`config.mk`:
```
export PLATFORM = asap7
export DESIGN_NAME = dec_echo_scheduler
export DESIGN_NICKNAME = d
export VERILOG_FILES = /design/src/rtl/dec_echo_scheduler.sv
export SDC_FILE = /design/constraint.sdc
export NUM_CORES = 1
export LEC_CHECK = 0
export ABC_AREA = 1
export BUFFER_PORTS_ARGS = -buffer_cell BUFx4_ASAP7_75t_R
export CORE_MARGIN = 1.5
export CORE_UTILIZATION = 53
export CORNER = BC
export CTS_CLUSTER_SIZE = 25
export DETAILED_ROUTE_END_ITERATION = 16
export PLACE_DENSITY_LB_ADDON = 0.1
export SLEW_MARGIN = 20
export SYNTH_ARGS = -nofsm -noshare
export SYNTH_HDL_FRONTEND = slang
export SYNTH_SLANG_ARGS = --single-unit
```
`constraint.sdc`:
```
# times in ps, capacitances in fF
create_clock -name clk -period 210 [get_ports clk]
set_clock_uncertainty 15 [all_clocks]
set_input_delay 42 -clock clk [delete_from_list [all_inputs] [get_ports clk]]
set_output_delay 42 -clock clk [all_outputs]
set_load 0.5 [all_outputs]
```
`src/rtl/dec_echo_scheduler.sv`:
```
// Echo scheduler: buffers UART rx bytes, drives the decimal converter,
// then streams the resulting ASCII digits (plus separator) to the UART tx.
module dec_echo_scheduler #(
  parameter int unsigned FIFO_DEPTH     = 4,
  parameter bit          SEND_SEP       = 1'b1,
  parameter logic [7:0]  SEP_CHAR       = 8'h20,
  parameter bit          SUPPRESS_ZEROS = 1'b0
) (
  input  logic        clk,
  input  logic        rst,
  input  logic [7:0]  rx_data,
  input  logic        rx_done,
  output logic [7:0]  conv_char,
  output logic        conv_go,
  input  logic [23:0] conv_ascii,
  output logic [7:0]  tx_data,
  output logic        tx_start,
  input  logic        tx_busy,
  output logic        overflow,
  output logic        idle
);

  localparam int unsigned AW =
    (FIFO_DEPTH > 1) ? $clog2(FIFO_DEPTH) : 1;
  localparam logic [AW:0] DEPTH_C =
    (AW+1)'(FIFO_DEPTH);
  localparam logic [1:0]  LAST_IDX =
    SEND_SEP ? 2'd3 : 2'd2;
  localparam logic [7:0]  ZERO_C = 8'h30;

  typedef enum logic [2:0] {
    S_IDLE,
    S_CONV,
    S_LOAD,
    S_SEND,
    S_TXW,
    S_TXD
  } state_e;

  state_e        state_q, state_d;
  logic [7:0]    mem_q [FIFO_DEPTH];
  logic [AW-1:0] wr_ptr_q, wr_ptr_d;
  logic [AW-1:0] rd_ptr_q, rd_ptr_d;
  logic [AW:0]   cnt_q, cnt_d;
  logic [23:0]   dig_q, dig_d;
  logic [1:0]    idx_q, idx_d;
  logic [7:0]    conv_char_q, conv_char_d;
  logic          conv_go_q, conv_go_d;
  logic [7:0]    tx_data_q, tx_data_d;
  logic          tx_start_q, tx_start_d;
  logic          ovf_q, ovf_d;
  logic          idle_q, idle_d;

  logic       full;
  logic       empty;
  logic       push;
  logic       pop;
  logic [1:0] first_idx;

  function automatic logic [7:0] char_at(
    input logic [23:0] d,
    input logic [1:0]  i
  );
    logic [7:0] c;
    unique case (i)
      2'd0:    c = d[23:16];
      2'd1:    c = d[15:8];
      2'd2:    c = d[7:0];
      default: c = SEP_CHAR;
    endcase
    return c;
  endfunction

  // Fullness uses the pre-pop count: a same-cycle pop never makes room.
  assign full  = (cnt_q == DEPTH_C);
  assign empty = (cnt_q == '0);
  assign push  = rx_done && !full;
  assign pop   = (state_q == S_IDLE) && !empty;

  always_comb begin
    first_idx = 2'd0;
    if (SUPPRESS_ZEROS) begin
      if (conv_ascii[23:16] == ZERO_C) begin
        first_idx = 2'd1;
        if (conv_ascii[15:8] == ZERO_C) begin
          first_idx = 2'd2;
        end
      end
    end
  end

  always_comb begin
    wr_ptr_d = wr_ptr_q;
    rd_ptr_d = rd_ptr_q;
    if (push) begin
      wr_ptr_d = wr_ptr_q + AW'(1);
    end
    if (pop) begin
      rd_ptr_d = rd_ptr_q + AW'(1);
    end
    cnt_d = cnt_q
          + (AW+1)'(push)
          - (AW+1)'(pop);
    ovf_d = rx_done && full;
  end

  always_comb begin
    state_d     = state_q;
    dig_d       = dig_q;
    idx_d       = idx_q;
    conv_char_d = conv_char_q;
    conv_go_d   = 1'b0;
    tx_data_d   = tx_data_q;
    tx_start_d  = 1'b0;
    unique case (state_q)
      S_IDLE: begin
        if (!empty) begin
          conv_char_d = mem_q[rd_ptr_q];
          conv_go_d   = 1'b1;
          state_d     = S_CONV;
        end
      end
      S_CONV: begin
        state_d = S_LOAD;
      end
      S_LOAD: begin
        dig_d = conv_ascii;
        idx_d = first_idx;
        // Fire the first char straight away when tx is free.
        if (!tx_busy) begin
          tx_data_d  = char_at(conv_ascii, first_idx);
          tx_start_d = 1'b1;
          state_d    = S_TXW;
        end else begin
          state_d = S_SEND;
        end
      end
      S_SEND: begin
        if (!tx_busy) begin
          tx_data_d  = char_at(dig_q, idx_q);
          tx_start_d = 1'b1;
          state_d    = S_TXW;
        end
      end
      S_TXW: begin
        if (tx_busy) begin
          state_d = S_TXD;
        end
      end
      S_TXD: begin
        if (!tx_busy) begin
          if (idx_q == LAST_IDX) begin
            state_d = S_IDLE;
          end else begin
            idx_d   = idx_q + 2'd1;
            state_d = S_SEND;
          end
        end
      end
      default: begin
        state_d = S_IDLE;
      end
    endcase
    idle_d = (state_d == S_IDLE) && (cnt_d == '0);
  end

  always_ff @(posedge clk) begin
    if (push) begin
      mem_q[wr_ptr_q] <= rx_data;
    end
  end

  always_ff @(posedge clk) begin
    if (rst) begin
      state_q     <= S_IDLE;
      wr_ptr_q    <= '0;
      rd_ptr_q    <= '0;
      cnt_q       <= '0;
      dig_q       <= '0;
      idx_q       <= '0;
      conv_char_q <= '0;
      conv_go_q   <= 1'b0;
      tx_data_q   <= '0;
      tx_start_q  <= 1'b0;
      ovf_q       <= 1'b0;
      idle_q      <= 1'b1;
    end else begin
      state_q     <= state_d;
      wr_ptr_q    <= wr_ptr_d;
      rd_ptr_q    <= rd_ptr_d;
      cnt_q       <= cnt_d;
      dig_q       <= dig_d;
      idx_q       <= idx_d;
      conv_char_q <= conv_char_d;
      conv_go_q   <= conv_go_d;
      tx_data_q   <= tx_data_d;
      tx_start_q  <= tx_start_d;
      ovf_q       <= ovf_d;
      idle_q      <= idle_d;
    end
  end

  assign conv_char = conv_char_q;
  assign conv_go   = conv_go_q;
  assign tx_data   = tx_data_q;
  assign tx_start  = tx_start_q;
  assign overflow  = ovf_q;
  assign idle      = idle_q;

endmodule

```
`asap7_excerpts/config.mk`:
```
# Excerpt of asap7/config.mk
# A value set with ?= is a default, which the design's own settings replace.
export DONT_USE_CELLS          = *x1p*_ASAP7* *xp*_ASAP7*
export DONT_USE_CELLS          += SDF* ICG*
export MIN_ROUTING_LAYER       ?= M2
export MIN_CLK_ROUTING_LAYER   ?= M4
export MAX_ROUTING_LAYER       ?= M7
```
`asap7_excerpts/tech.lef`:
```
# Excerpt of asap7/lef/asap7_tech_1x_201209.lef
LAYER M1
  TYPE ROUTING ;
  DIRECTION VERTICAL ;
  PITCH 0.036 ;
  WIDTH 0.018 ;
END M1
LAYER M2
  TYPE ROUTING ;
  DIRECTION HORIZONTAL ;
  WIDTH 0.018 ;
  PITCH 0.045 0.036 ;
END M2
LAYER M3
  TYPE ROUTING ;
  DIRECTION VERTICAL ;
  PITCH 0.036 ;
  WIDTH 0.018 ;
END M3
LAYER M4
  TYPE ROUTING ;
  DIRECTION HORIZONTAL ;
  PITCH 0.048 ;
  WIDTH 0.024 ;
END M4
LAYER M5
  TYPE ROUTING ;
  DIRECTION VERTICAL ;
  PITCH 0.048 ;
  WIDTH 0.024 ;
END M5
LAYER M6
  TYPE ROUTING ;
  DIRECTION HORIZONTAL ;
  PITCH 0.064 ;
  WIDTH 0.032 ;
END M6
LAYER M7
  TYPE ROUTING ;
  DIRECTION VERTICAL ;
  PITCH 0.064 ;
  WIDTH 0.032 ;
  TYPE ROUTING ;
  DIRECTION VERTICAL ;
END M7
# Excerpt of asap7/lef/asap7sc7p5t_28_R_1x_220121a.lef
SITE asap7sc7p5t
  CLASS CORE ;
  SIZE 0.054 BY 0.270 ;
END asap7sc7p5t
```
`asap7_excerpts/setRC.tcl`:
```
# Excerpt of asap7/setRC.tcl
# kohm/um and fF/um, for estimates until the routed wires are extracted.
set_layer_rc -layer M2 -resistance 4.62311E-02 -capacitance 1.84542E-01
set_layer_rc -layer M3 -resistance 3.63251E-02 -capacitance 1.53955E-01
set_layer_rc -layer M4 -resistance 2.03083E-02 -capacitance 1.89434E-01
set_layer_rc -layer M5 -resistance 1.93005E-02 -capacitance 1.71593E-01
set_layer_rc -layer M6 -resistance 1.18619E-02 -capacitance 1.76146E-01
set_layer_rc -layer M7 -resistance 1.25311E-02 -capacitance 1.47030E-01
set_wire_rc -signal -resistance 3.23151E-02 -capacitance 1.73323E-01
set_wire_rc -clock -resistance 5.13971E-02 -capacitance 1.44549E-01
```
`asap7_excerpts/cells.lib`:
```
/* An excerpt, not the whole library; the values are those that the flow read. It holds, for a
   selection of cell families, the type with the most total area after synthesis (run 1). Some cells
   of the worst setup path after layout (run 1) are included. Some of that path's arcs have their
   delay table, in full. The other tables are samples, cut to their first index points. Units and
   nominal conditions, the same in each file, are given once. Other cells, attributes and tables are
   omitted. */
/* asap7/lib/NLDM/asap7sc7p5t_AO_RVT_FF_nldm_211120.lib.gz */
library (asap7sc7p5t_AO_RVT_FF_nldm_211120) {
  delay_model : table_lookup;
  capacitive_load_unit (1,ff);
  leakage_power_unit : "1pW";
  time_unit : "1ps";
  voltage_unit : "1V";
  nom_temperature : 0;
  nom_voltage : 0.77;
  operating_conditions (PVT_0P77V_0C) {
    process : 1;
    temperature : 0;
    voltage : 0.77;
  }
  cell (AO21x1_ASAP7_75t_R) {
    area : 0.08748;
    leakage_power () {
      value : 82.0151;
    }
    pin (Y) {
      direction : output;
      function : "(A1 * A2) + (B)";
    }
    pin (A1) {
      direction : input;
      capacitance : 0.620008;
      rise_capacitance : 0.620008;
      fall_capacitance : 0.611597;
    }
    pin (A2) {
      direction : input;
      capacitance : 0.634173;
      rise_capacitance : 0.634173;
      fall_capacitance : 0.634001;
    }
    pin (B) {
      direction : input;
      capacitance : 0.634463;
      rise_capacitance : 0.626818;
      fall_capacitance : 0.634463;
    }
  }
}
/* asap7/lib/NLDM/asap7sc7p5t_OA_RVT_FF_nldm_211120.lib.gz */
library (asap7sc7p5t_OA_RVT_FF_nldm_211120) {
  lu_table_template (delay_template_7x7_x1) {
    variable_1 : input_net_transition;
    variable_2 : total_output_net_capacitance;
  }
  cell (OA21x2_ASAP7_75t_R) {
    area : 0.10206;
    leakage_power () {
      value : 118.393;
    }
    pin (Y) {
      direction : output;
      function : "(A1 * B) + (A2 * B)";
    }
    pin (A1) {
      direction : input;
      capacitance : 0.618357;
      rise_capacitance : 0.61012;
      fall_capacitance : 0.618357;
    }
    pin (A2) {
      direction : input;
      capacitance : 0.64849;
      rise_capacitance : 0.64849;
      fall_capacitance : 0.648421;
    }
    pin (B) {
      direction : input;
      capacitance : 0.636321;
      rise_capacitance : 0.636321;
      fall_capacitance : 0.629252;
    }
  }
  cell (OAI21x1_ASAP7_75t_R) {
    area : 0.11664;
    pin (Y) {
      direction : output;
      function : "(!A1 * !A2) + (!B)";
      timing () {
        related_pin : "A2";
        timing_sense : negative_unate;
        timing_type : combinational;
        cell_rise (delay_template_7x7_x1) {
          index_1 ("5, 10, 20, 40, 80, 160, 320");
          index_2 ("0.72, 1.44, 2.88, 5.76, 11.52, 23.04, 46.08");
          values ( \
            "7.62249, 9.5004, 13.1941, 20.5259, 35.1274, 64.3086, 122.646", \
            "8.79694, 10.7015, 14.4116, 21.754, 36.3768, 65.5727, 123.861", \
            "10.6223, 12.7978, 16.8088, 24.1873, 38.8103, 68.0325, 126.366", \
            "13.2696, 15.9262, 20.5735, 28.794, 43.4584, 72.717, 131.206", \
            "17.2274, 20.5181, 26.2519, 36.0986, 52.9224, 82.4706, 140.835", \
            "23.354, 27.4966, 34.5892, 46.7621, 66.4664, 100.974, 160.968", \
            "32.9131, 38.2257, 47.4283, 62.7154, 87.3468, 128.026, 197.173" \
          );
        }
      }
    }
    pin (A1) {
      direction : input;
      capacitance : 1.23921;
      rise_capacitance : 1.23921;
      fall_capacitance : 1.22492;
    }
    pin (A2) {
      direction : input;
      capacitance : 1.07892;
      rise_capacitance : 1.07761;
      fall_capacitance : 1.07892;
    }
    pin (B) {
      direction : input;
      capacitance : 1.37889;
      rise_capacitance : 1.37827;
      fall_capacitance : 1.37889;
    }
  }
}
/* asap7/lib/NLDM/asap7sc7p5t_SIMPLE_RVT_FF_nldm_211120.lib.gz */
library (asap7sc7p5t_SIMPLE_RVT_FF_nldm_250407) {
  lu_table_template (delay_template_7x7) {
    variable_1 : input_net_transition;
    variable_2 : total_output_net_capacitance;
  }
  cell (NAND2x1_ASAP7_75t_R) {
    area : 0.08748;
    cell_leakage_power : 73.0228;
    leakage_power () {
      value : 73.0228;
    }
    pin (Y) {
      direction : output;
      function : "(!A) + (!B)";
      timing () {
        related_pin : "A";
        timing_sense : negative_unate;
        timing_type : combinational;
        cell_fall (delay_template_7x7) {
          index_1 ("5, 10, 20, 40, 80, 160, 320");
          index_2 ("0.72, 1.44, 2.88, 5.76, 11.52, 23.04, 46.08");
          values ( \
            "5.66927, 7.16922, 10.1039, 15.9125, 27.5107, 50.6501, 96.9405", \
            "6.52672, 8.19198, 11.166, 17.006, 28.6087, 51.7564, 98.1068", \
            "7.63134, 9.55224, 12.9468, 19.0134, 30.6546, 53.8143, 100.117", \
            "8.94421, 11.3913, 15.4823, 22.4075, 34.6387, 57.8623, 104.193", \
            "9.953, 13.2663, 18.6856, 27.2252, 41.2865, 65.868, 112.31", \
            "9.6086, 14.2916, 21.6946, 33.1222, 50.7565, 79.1378, 128.274", \
            "6.20106, 12.6839, 22.9249, 38.5928, 61.92, 97.5273, 154.559" \
          );
        }
      }
    }
    pin (A) {
      direction : input;
      capacitance : 1.07898;
      rise_capacitance : 1.07898;
      fall_capacitance : 1.04531;
    }
    pin (B) {
      direction : input;
      capacitance : 1.08055;
      rise_capacitance : 1.07894;
      fall_capacitance : 1.08055;
    }
  }
}
/* asap7/lib/NLDM/asap7sc7p5t_SEQ_RVT_FF_nldm_220123.lib */
library (asap7sc7p5t_SEQ_RVT_FF_nldm_220123) {
  lu_table_template (delay_template_7x7) {
    variable_1 : input_net_transition;
    variable_2 : total_output_net_capacitance;
  }
  power_lut_template (passive_power_template_7x1) {
    variable_1 : input_transition_time;
  }
  cell (DFFHQNx1_ASAP7_75t_R) {
    area : 0.2916;
    leakage_power () {
      value : 150.698;
    }
    pin (QN) {
      direction : output;
      function : "IQN";
    }
    pin (CLK) {
      direction : input;
      capacitance : 0.52201;
      rise_capacitance : 0.517449;
      fall_capacitance : 0.52201;
      internal_power () {
        when : "(!D * !QN)";
        fall_power (passive_power_template_7x1) {
          index_1 ("5, 10, 20");
          values ( \
            "0.729938, 0.724046, 0.718802" \
          );
        }
      }
    }
    pin (D) {
      direction : input;
      capacitance : 0.62135;
      rise_capacitance : 0.62135;
      fall_capacitance : 0.619256;
    }
    ff (IQN,IQNN) {
      clocked_on : "CLK";
      next_state : "!D";
    }
  }
  cell (DFFHQNx2_ASAP7_75t_R) {
    area : 0.30618;
    pin (QN) {
      direction : output;
      function : "IQN";
      timing () {
        related_pin : "CLK";
        timing_sense : non_unate;
        timing_type : rising_edge;
        cell_fall (delay_template_7x7) {
          index_1 ("5, 10, 20, 40, 80, 160, 320");
          index_2 ("1.44, 2.88, 5.76, 11.52, 23.04, 46.08, 92.16");
          values ( \
            "39.9083, 43.9944, 50.5164, 60.307, 76.102, 104.324, 158.391", \
            "41.4538, 45.5373, 52.0612, 61.8517, 77.669, 105.848, 159.919", \
            "44.188, 48.2708, 54.794, 64.5851, 80.403, 108.583, 162.654", \
            "48.1432, 52.2227, 58.7419, 68.5314, 84.3531, 112.534, 166.609", \
            "53.3144, 57.3981, 63.9267, 73.7042, 89.5405, 117.754, 171.809", \
            "59.9845, 64.0592, 70.5744, 80.354, 96.1821, 124.364, 178.501", \
            "68.22, 72.2877, 78.7983, 88.5969, 104.403, 132.608, 186.727" \
          );
        }
      }
    }
    pin (CLK) {
      direction : input;
      capacitance : 0.521959;
      rise_capacitance : 0.517415;
      fall_capacitance : 0.521959;
    }
    pin (D) {
      direction : input;
      capacitance : 0.621553;
      rise_capacitance : 0.621553;
      fall_capacitance : 0.619432;
    }
    ff (IQN,IQNN) {
      clocked_on : "CLK";
      next_state : "!D";
    }
  }
}
```
==> Cells and area after synthesis (run 1), for the excerpt's cell types <==
{ "synth_cell_usage": {"columns": ["cell_type", "count", "total_area_um2"], "rows": [
  ["DFFHQNx1", 88, 25.661],
  ["OA21x2", 69, 7.042],
  ["NAND2x1", 71, 6.211],
  ["AO21x1", 39, 3.412],
  ["OAI21x1", 13, 1.516],
  ["types not in the excerpt (30)", 186, 16.680],
  ["total", 466, 60.522]
]} }

==> Cell delays on the worst setup path of the routed design (run 1) <==
Extracted parasitics: loads include the wires, and delays are computed at the effective capacitance, not at the whole load.
{ "layout_path_start": {"path_type": "register to register", "launch_clock_arrival_ps": 47.3} }
{ "layout_path_arcs": {"columns": ["cell_type", "arc", "edges", "wire_delay_in_ps", "input_slew_ps", "fanout", "load_cap_fF", "arc_delay_ps", "t_out_ps"], "rows": [
  ["DFFHQNx2", "CLK->QN", "rise->fall", 0.0, 18.9, 5, 6.31, 55.2, 102.4],
  ["INVx2", "A->Y", "fall->rise", 0.7, 30.8, 6, 6.65, 19.7, 122.9],
  ["NOR3x1", "A->Y", "rise->fall", 0.8, 26.9, 2, 1.89, 15.0, 138.6],
  ["NAND2x1", "B->Y", "fall->rise", 0.2, 18.8, 3, 3.73, 19.0, 157.8],
  ["INVx1", "A->Y", "rise->fall", 0.3, 28.4, 1, 1.29, 10.6, 168.7],
  ["OAI21x1", "A2->Y", "fall->rise", 0.2, 13.2, 2, 2.45, 14.0, 182.9],
  ["NAND2x1", "A->Y", "rise->fall", 0.1, 20.6, 1, 1.58, 9.9, 192.9],
  ["AOI21x1", "B->Y", "fall->rise", 0.3, 11.8, 1, 1.14, 10.6, 203.8],
  ["NAND2x1", "B->Y", "rise->fall", 0.1, 13.5, 1, 1.34, 8.4, 212.2],
  ["OAI21x1", "A1->Y", "fall->rise", 0.1, 10.6, 1, 0.82, 9.5, 221.9]
]} }
{ "layout_path_end": {"arrival_ps": 221.9, "required_ps": 232.3, "setup_slack_ps": 10.3} }

==> results of run 1 <==
-- path summary, 6_finish.rpt --
kind         cells past startpoint  endpoint
max                              9      idle
min                              2  dig_q[9]
max reg2reg                      9      idle
min reg2reg                      1  dig_q[0]
-- sequential cells by signal, indices dropped and copies added (netlist names) --
register	cells
dig_q	24
conv_char	8
mem_q	32
rd_ptr_q	2
idle	1
overflow	1
tx_data	8
wr_ptr_q	2
state_q	3
cnt_q	3
idx_q	2
conv_go	1
tx_start	1
-- placed cells by master (no fill, tap or decap), types with 18 or more instances in the layout --
cell	netlist	layout
AO21x1	39	39
OA21x2	69	69
NOR2x1	18	18
BUFx4	0	64
NAND2x1	71	71
BUFx2	18	18
INVx1	54	54
BUFx3	3	22
DFFHQNx1	88	87
-- cell type report --
type / instances / share of cell area
Sequential cell: 88 / 0.358
Timing Repair Buffer: 96 / 0.126
Clock buffer: 15 / 0.0297
Inverter: 58 / 0.0364
Tap cell: 78 / 0.0317
Multi-Input combinational cell: 294 / 0.418
-- stage by stage --
step                      total power (µW)  hold slack [ps]  setup WS, ps  cells  utilization
final                                 2550             2.95          10.3    629        0.640
after global routing                  2630            0.279          3.05    629        0.640
after CTS                             2560            0.637          7.37    626        0.638
after detailed placement              2100             21.6          5.59    595        0.609
after global placement                2090             21.2          7.53    595        0.609
after floorplan                       1910             20.1          1.89    466            -
-- repair_timing --
action / in CTS / in global routing
endpoints found under the hold margin: 39 / 1
gates resized for setup: 0 / 1
hold buffers: 16 / 1
setup buffers: 0 / 2
setup endpoints to repair: 0 / 1
-- routing by layer --
layer / global-route usage / up-vias / routed length (µm)
M1: - / 1695 / -
M2: 0.150 / 2152 / 427
M3: 0.150 / 159 / 555
M4: 0.0177 / 46 / 64
M5: 0.0292 / 0 / 43
M6: 0 / 0 / 0
M7: 0 / - / 0
-- worst max-delay path, stage by stage (launching register included) --
cell	delay, ps
DFFHQNx2	55
INVx2	20
NOR3x1	15
NAND2x1	19
INVx1	11
OAI21x1	14
NAND2x1	10
AOI21x1	11
NAND2x1	8
OAI21x1	10
-- power by group through the flow --
| stage | Combinational [µW] | Clock, µW | Sequential, µW |
|---|---|---|---|
| 2_1_floorplan | 868 | 0 | 1040 |
| 3_3_place_gp | 1020 | 0 | 1070 |
| 3_5_place_dp | 1030 | 0 | 1070 |
| 4_1_cts | 1040 | 473 | 1040 |
| 5_1_grt | 1080 | 489 | 1050 |
| 6_report | 1040 | 468 | 1040 |
-- cells by family after synthesis --
logic type / after synthesis / synth area share
AOI/OAI and AO/OA: 156 / 0.275
and+or+nand+nor: 137 / 0.217
DFF: 88 / 0.424
buffers and inverters: 84 / 0.0807
xor gates and xnor gates: 1 / 0.00289
==> results.md, run 1 <==
* Setup violations, final at 0
* Main synth FF type: DFFHQNx1
* Antenna viol nets, final at 0
* Largest area contributor in the netlist: DFFHQNx1
* All-Layer GR Usage at 0.0715
* Top post-synthesis cells by area: DFFHQNx1, OA21x2, NAND2x1
* Data required, critical path at 232 ps
* Internal Power at 1720 µW
* Post-Syn Area per Cell at 0.130 µm²
* Worst skew pair latency at 48 ps
* Ys Warns at 1
* Clock power share at 0.184
* DR vias at 4052
* First-pass GRT wire length at 1780 µm
* IO Count at 56
* Grt total ovfl at 0
* Worst EP arrival at 222 ps
* Yosys cell types at 35
* Vias per cell at 6.44
* Design area at 71.7 µm²
* Clock Tree Root: BUFx4
* Switching share of power at 0.326
* CP Class: register to register
* Worst r2r src: state_q[1]
* Seq/Total Area, Yosys at 0.424
* Max cap viols at 0
* Outcome: complete, no violations
* Rel. slew slack at 0.729
* Area of the multi-input gates at 30.0 µm²
* Fmax at 5.01 GHz
* H-tree depth at 3
* #FFs+latches synth at 88
* Combinational share of power at 0.407
* Register area at 25.7 µm²
* Largest net degree at the start of global routing at 42
* Final period util at 0.951
* 1st-iter DRT viols at 57
* Clk buf depth at 2
* Gp weighted congestion at 0.541
* Post-Syn Nets at 502
* Die area at 187 µm²
* Cell row count at 39
* Hold Fails Final Rpt at 0
* Starting Density at 0.540
* Psw at 830 µW
* Fillers at 588
* Power density over the cells at 35500 nW/µm²
* First-pass detailed-route iteration total at 4
* Share of the synthesized area in the top cell type at 0.424
* Worst-Margin Slew at 86.6 ps
* Share of layout cells above drive strength 1 at 0.405
* Vias in the first global route at 3833
* Total Nets Final at 583
* Worst Hold Class: input port to register
* Synthesized cell area at 60.5 µm²
* Crit path capture type: register
* CTS tree: built
* Ys async rst share at 0
* Die height at 13.7 µm
* Clk sinks at 88
* Worst-path clk slew at 19 ps
* CP Launch Type: register
* Num CTS Buffers at 9
* Placement Cell Area at 68.2 µm²
* Most frequent cells after synthesis: DFFHQNx1, NAND2x1, OA21x2
* Most frequent cell after synthesis: DFFHQNx1
* Setup slack, reg-to-reg at 10 ps
* Setup crit start: state_q[1]
* Reg power frac at 0.410
* Peak supply drop at 0.0137 V
* Setup total negative slack at 0 ps
* Placeable Area at 112 µm²
* Post-route minimum period at 200 ps
* Drt wl/cell at 1.73 µm
* Leakage power total at 0.0459 µW
* CP Max Fanout at 6
* DP HPWL at 787 µm
* Synth Instances at 466
* Drt drc at 0
* Drt total wl at 1090 µm
* Chip Width at 13.7 µm
* RSZ-0062 raised after global routing: false
* Port Buf Inserts at 55
* Antenna Cells at 0
* Max Slew Vio Count at 0
* Hold path startpoint: conv_ascii[9]
* Area Overhead vs Synth at 18.5%
Power figures use the tool's default switching activity.
==> run 2: changes to the inputs <==
Settings changed: PLACE_DENSITY set to 0.8, PLACE_DENSITY_LB_ADDON 0.1 to not set.
==> run 2 against run 1 <==
  * Critical path depth did not move
  * Non-clock buffer count rose by 6
  * Sequential share of layout area barely moved
  * Cell count rose by 1.1%
  * Global-route usage barely moved
  * Setup slack got worse by 2.7 ps
  * Sequential power barely moved
  * Largest power group unchanged
==> results.md, run 2 (same netlist as run 1, synthesis figures left out) <==
* Max Slew Vio Count at 0 (unchanged)
* Setup violations, final at 0 (unchanged)
* Combinational share of power at 0.419 (+0.012)
* Design area at 71.8 µm² (+0.10%)
* Commonest non-fill, non-tap cell in the layout: DFFHQNx1
* Largest register by flop count: mem_q
* Placeable Area at 112 µm² (unchanged)
* Antenna Cells at 0 (unchanged)
* Reg2Reg Depth at 9 (unchanged)
* Vias in the first global route at 3886 (+1.4%)
* Vias per cell at 6.42 (-0.42%)
* Drt total wl at 1080 µm (-1.1%)
* Drt drc at 0 (unchanged)
* Gp weighted congestion at 0.548 (+1.1%)
* Largest net degree at the start of global routing at 42 (unchanged)
* Setup slack, reg-to-reg at 8 ps (-3 ps)
* Max cap viols at 0 (unchanged)
* Antenna viol nets, final at 0 (unchanged)
* Max incr delay on CP at 56 ps (about the same)
* Crit path capture type: register
* Setup total negative slack at 0 ps (unchanged)
* Top flop regs: mem_q: 32 flops, dig_q: 24 flops
* Worst-path clk slew at 20 ps (about the same)
* Chip Width at 13.7 µm (unchanged)
* Max reg flops at 32 (unchanged)
* Clock Tree Root: BUFx4
* Clk buf depth at 2 (unchanged)
* Num CTS Buffers at 9 (unchanged)
* CTS tree: built
* Share of layout cells above drive strength 1 at 0.412 (+0.00747)
* CP Max Fanout at 5 (-1)
* Fmax at 4.94 GHz (-1.4%)
* CP max-delay cell: DFFHQNx2
* DR vias at 4080 (+0.69%)
* Peak supply drop at 0.0153 V (+12%)
* Endpoint of the worst hold-timing path: dig_q[14]
* Switching share of power at 0.341 (+0.0151)
* Die height at 13.7 µm (unchanged)
* Leakage power total at 0.0456 µW (-0.62%)
* Final period util at 0.964 (+0.0130)
* H-tree depth at 3 (unchanged)
* Critical-path cell list: NAND2x1 > NOR2x1 > NAND2x2 > NAND2x2 > AOI21x1 > INVx1 > AOI21x1 > NAND2x1 > OAI21x1
* CP Class: register to register
* Grt total ovfl at 0 (unchanged)
* Clk sinks at 88 (unchanged)
* First-pass GRT wire length at 1790 µm (+0.51%)
* Worst flop-to-flop path endpoint: idle
* Power density over the cells at 34500 nW/µm² (-2.9%)
* DP HPWL at 797 µm (+1.3%)
* Delay-heaviest family, CP: simple AND/OR/NAND/NOR gates
* Hold path startpoint: conv_ascii[14]
* All-Layer GR Usage at 0.0711 (-0.000467)
* Clock power share at 0.159 (-0.025)
* CP Launch Type: register
* Rel. slew slack at 0.704 (-0.0252)
* Port Buf Inserts at 55 (unchanged)
* Total Nets Final at 589 (+1.0%)
* Area Overhead vs Synth at 18.6%
* 1st-iter DRT viols at 77 (+35%)
* IO Count at 56 (unchanged)
* Outcome: complete, no violations
* Most frequent cells in the layout: DFFHQNx1, NAND2x1, OA21x2
* Psw at 844 µW (+1.7%)
* Placement Cell Area at 68.2 µm² (about the same)
* First-pass detailed-route iteration total at 3 (-1)
* Reg power frac at 0.422 (+0.012)
* RSZ-0062 raised after global routing: false
* Hold depth at 2 (unchanged)
* Worst EP arrival at 225 ps (+4 ps)
* Buffers & Inverters on Critical Path at 1 (-1)
* Worst Hold Class: input port to register
* Worst skew pair latency at 48 ps (about the same)
* Worst-Margin Slew at 94.7 ps (+8.07 ps)
* Post-layout power at 2480 µW (-2.8%)
* Die area at 187 µm² (unchanged)
* Starting Density at 0.540 (unchanged)
* Postcts setup bufs at 0 (unchanged)
* Drt wl/cell at 1.69 µm (-2.2%)
* Data required, critical path at 233 ps (about the same)
* Internal Power at 1630 µW (-5.0%)
* Hold Fails Final Rpt at 0 (unchanged)
* Worst r2r src: state_q[1]
* Cell row count at 39 (unchanged)
* Post-route minimum period at 202 ps (+2.74 ps)
## run 2: worst max-delay path by stage
stage / startpoint / cells past startpoint / endpoint / slack (ps)
finish: state_q[1] / 9 / idle / 8
global route: state_q[1] / 9 / idle / 1
CTS: state_q[1] / 9 / idle / 6
detailed placement: state_q[1] / 7 / rd_ptr_q[1] / 5
global placement: state_q[1] / 7 / rd_ptr_q[1] / 8
floorplan: cnt_q[0] / 9 / mem_q[0][7] / 2
## run 2: repair_timing
action | 4_1_cts | 5_1_grt
hold buffers | 17 | 8
hold endpoints to repair | 40 | 8
resized for setup | 0 | 1
endpoints found under the setup margin | 0 | 1
## run 2: power groups by stage
stage          clock [µW]  sequential (µW)  combinational, µW
2_1_floorplan           0             1040                868
3_3_place_gp            0             1070               1020
3_5_place_dp            0             1070               1030
4_1_cts               398             1050               1040
5_1_grt               416             1060               1090
6_report              393             1050               1040
## run 2: cell type report
class | instances | area, µm²
clock buffer | 13 | 1.46
multi-input combinational | 294 | 30.0
inverter | 58 | 2.61
clock inverter | 3 | 0.277
timing repair buffer | 102 | 9.54
sequential | 88 | 25.7
tap | 78 | 2.27
fill | 590 | 40.2
## run 2: metrics by stage
| stage | hold slack, ps | instances | setup slack, ps | utilization |
|---|---|---|---|---|
| 2_1_floorplan | 20.1 | 466 | 1.89 | - |
| 3_3_place_gp | 21.2 | 595 | 8.31 | 0.609 |
| 3_5_place_dp | 21.5 | 595 | 5.30 | 0.609 |
| 4_1_cts | 0.613 | 628 | 6.34 | 0.636 |
| 5_1_grt | 0.540 | 636 | 1.30 | 0.641 |
| 6_report | 3.26 | 636 | 7.59 | 0.641 |
## run 2: layer usage
layer  GRT usage  routed length, µm  up-vias  part of all wire
M7             0                  0        -                 0
M4        0.0241                 62       44             0.058
M2         0.144                421     2188              0.39
M6             0                  0        0                 0
M1             -                  -     1707                 -
M3         0.153                557      141              0.52
M5        0.0229                 36        0             0.033
==> run 3: changes to the inputs <==
Settings changed: CORE_MARGIN 1.5 to not set.
==> run 3 against run 2 <==
  * Routed wire length fell by 3.2%
  * Clock power rose by 9.9%
  * Fmax rose by 0.95%
  * Die area fell by 14%
  * Critical path depth did not move
  * Register-to-register slack improved by 2 ps
  * First-iteration DRC count rose by 48%
  * Highest routed layer unchanged
==> results.md, run 3 (same netlist as run 1, synthesis figures left out) <==
* Power density over the cells at 34800 nW/µm² (+0.94%)
* Share of layout cells above drive strength 1 at 0.412 (unchanged)
* IO Count at 56 (unchanged)
* Cell row count at 39 (unchanged)
* Clock Tree Root: BUFx4
* M4 Routed Length at 73 µm (+18%)
* Worst r2r src: state_q[1]
* Setup crit start: state_q[1]
* Port Buf Inserts at 55 (unchanged)
* Drt drc at 0 (unchanged)
* Vias per cell at 6.51 (+1.5%)
* Worst skew pair latency at 50 ps (about the same)
* Critical-path cell list: NAND2x1 > NOR2x1 > NAND2x2 > NAND2x2 > AOI21x1 > INVx1 > AOI21x1 > NAND2x1 > OAI21x1
* Max cap viols at 0 (unchanged)
* Hold Fails Final Rpt at 0 (unchanged)
* Max incr delay on CP at 56 ps (about the same)
* RSZ-0062 raised after global routing: false
* Worst-Margin Slew at 94.8 ps (+0.0505 ps)
* Largest register by flop count: mem_q
* Rel. slew slack at 0.704 (about the same)
* Fillers at 553 (-6.3%)
* Largest net degree at the start of global routing at 42 (unchanged)
* DP HPWL at 748 µm (-6.1%)
* CP Max Fanout at 5 (unchanged)
* Hold Slack at 2.70 ps (-0.560 ps)
* Top flop regs: mem_q: 32 flops, dig_q: 24 flops
* Placeable Area at 112 µm² (unchanged)
* Placement Cell Area at 68.1 µm² (-0.13%)
* Max Slew Vio Count at 0 (unchanged)
* Final period util at 0.955 (-0.00905)
* Worst-path clk slew at 22 ps (+2 ps)
* First-pass detailed-route iteration total at 2 (-1)
* Die height at 12.7 µm (-7.3%)
* Antenna Cells at 0 (unchanged)
* CP max-delay cell: DFFHQNx2
* Outcome: complete, no violations
* Worst EP arrival at 225 ps (about the same)
* Clk sinks at 88 (unchanged)
* Switching share of power at 0.345 (+0.00425)
* Crit path capture type: register
* Vias in the first global route at 4047 (+4.1%)
* Worst Hold Class: input port to register
* Hold path startpoint: conv_ascii[18]
* Drt total wl at 1040 µm (-3.2%)
* CP Launch Type: register
* Hold depth at 3 (+1)
* DR vias at 4142 (+1.5%)
* Postcts setup bufs at 0 (unchanged)
* H-tree depth at 3 (unchanged)
* CTS tree: built
* Internal Power at 1640 µW (+0.84%)
* Clock power share at 0.172 (+0.013)
* Setup violations, final at 0 (unchanged)
* Setup total negative slack at 0 ps (unchanged)
* Max layer used: M5
* Reg power frac at 0.415 (-0.007)
* Total Nets Final at 589 (unchanged)
* Die area at 161 µm² (-14%)
* Area Overhead vs Synth at 19.3%
* Leakage power total at 0.0458 µW (+0.30%)
* Peak supply drop at 0.0144 V (-6.0%)
* M3 wire length at 543 µm (-2.5%)
* Post-route minimum period at 201 ps (-1.90 ps)
* Starting Density at 0.540 (unchanged)
* Register area at 25.7 µm² (unchanged)
* CP Class: register to register
* Combinational share of power at 0.413 (-0.006)
* Reg2Reg Depth at 9 (unchanged)
* Drt wl/cell at 1.64 µm (-3.2%)
* Clk buf depth at 2 (unchanged)
* 1st-iter DRT viols at 114 (+48%)
* First-pass GRT wire length at 1760 µm (-1.6%)
* Grt total ovfl at 0 (unchanged)
* Commonest non-fill, non-tap cell in the layout: DFFHQNx1
* Fmax at 4.99 GHz (+0.95%)
* Most frequent cells in the layout: DFFHQNx1, NAND2x1, OA21x2
* Antenna viol nets, final at 0 (unchanged)
* DRT M2 WL at 389 µm (-7.6%)
* All-Layer GR Usage at 0.0823 (+0.0112)
* Chip Width at 12.7 µm (-7.3%)
* Psw at 868 µW (+2.8%)
* Data required, critical path at 235 ps (+2 ps)
* Gp weighted congestion at 0.562 (+2.6%)
* Area of the multi-input gates at 30.0 µm² (unchanged)
* Num CTS Buffers at 9 (unchanged)
* Max reg flops at 32 (unchanged)
* Design area at 72.2 µm² (+0.55%)
run 3: changes by cell type in the layout (fill, tap and decap cells not counted):
| cell | change |
|---|---|
| INVx6 | +1 |
| BUFx24 | +1 |
| BUFx3 | -1 |
| BUFx4f | -2 |
| BUFx12 | -1 |
| CKINVDCx5p33 | +1 |
| INVx3 | +1 |
run 3: timing repair:
action	CTS	global route
hold buffers	18	8
setup endpoints to repair	0	1
hold endpoints to repair	41	8
resized for setup	0	1
run 3: area by class of cell:
type | instances | area share
clock buffer | 10 | 0.0188
clock inverter | 6 | 0.0109
inverter | 58 | 0.0361
multi-input combinational | 294 | 0.415
sequential | 88 | 0.356
tap | 78 | 0.0315
timing repair buffer | 102 | 0.132
run 3: routing by layer:
metal | vias to the layer above | GRT usage
M1 | 1707 | -
M3 | 170 | 0.175
M4 | 47 | 0.0341
M5 | 0 | 0.0279
M6 | 0 | 0
M2 | 2218 | 0.164
M7 | - | 0
run 3: path summary, 6_finish.rpt:
check              endpoint  slack [ps]
setup / recovery       idle           9
hold / removal    dig_q[18]           3
setup reg to reg       idle           9
hold reg to reg    dig_q[0]          22
run 3: metrics by stage:
step / worst slack, ps / total power (µW) / util / instances
after floorplan: 1.89 / 1910 / - / 466
after global placement: 9.53 / 2080 / 0.608 / 594
after detailed placement: 7.31 / 2100 / 0.608 / 594
after CTS: 6.54 / 2520 / 0.639 / 628
after global routing: 2.83 / 2590 / 0.645 / 636
final: 9.49 / 2510 / 0.645 / 636
run 3: power by group through the flow:
stage / clock (µW) / sequential [µW] / combinational, µW
global route: 453 / 1050 / 1090
detailed placement: 0 / 1070 / 1030
global placement: 0 / 1070 / 1020
finish: 432 / 1040 / 1040
CTS: 436 / 1040 / 1040
floorplan: 0 / 1040 / 868
run 3: worst max-delay path, delay by kind of cell, from the launching register on:
family                 cells  cell delay (ps)
AND/OR/NAND/NOR            5               73
flip-flops                 1               56
AO/OA/AOI/OAI              3               33
buffers and inverters      1               13
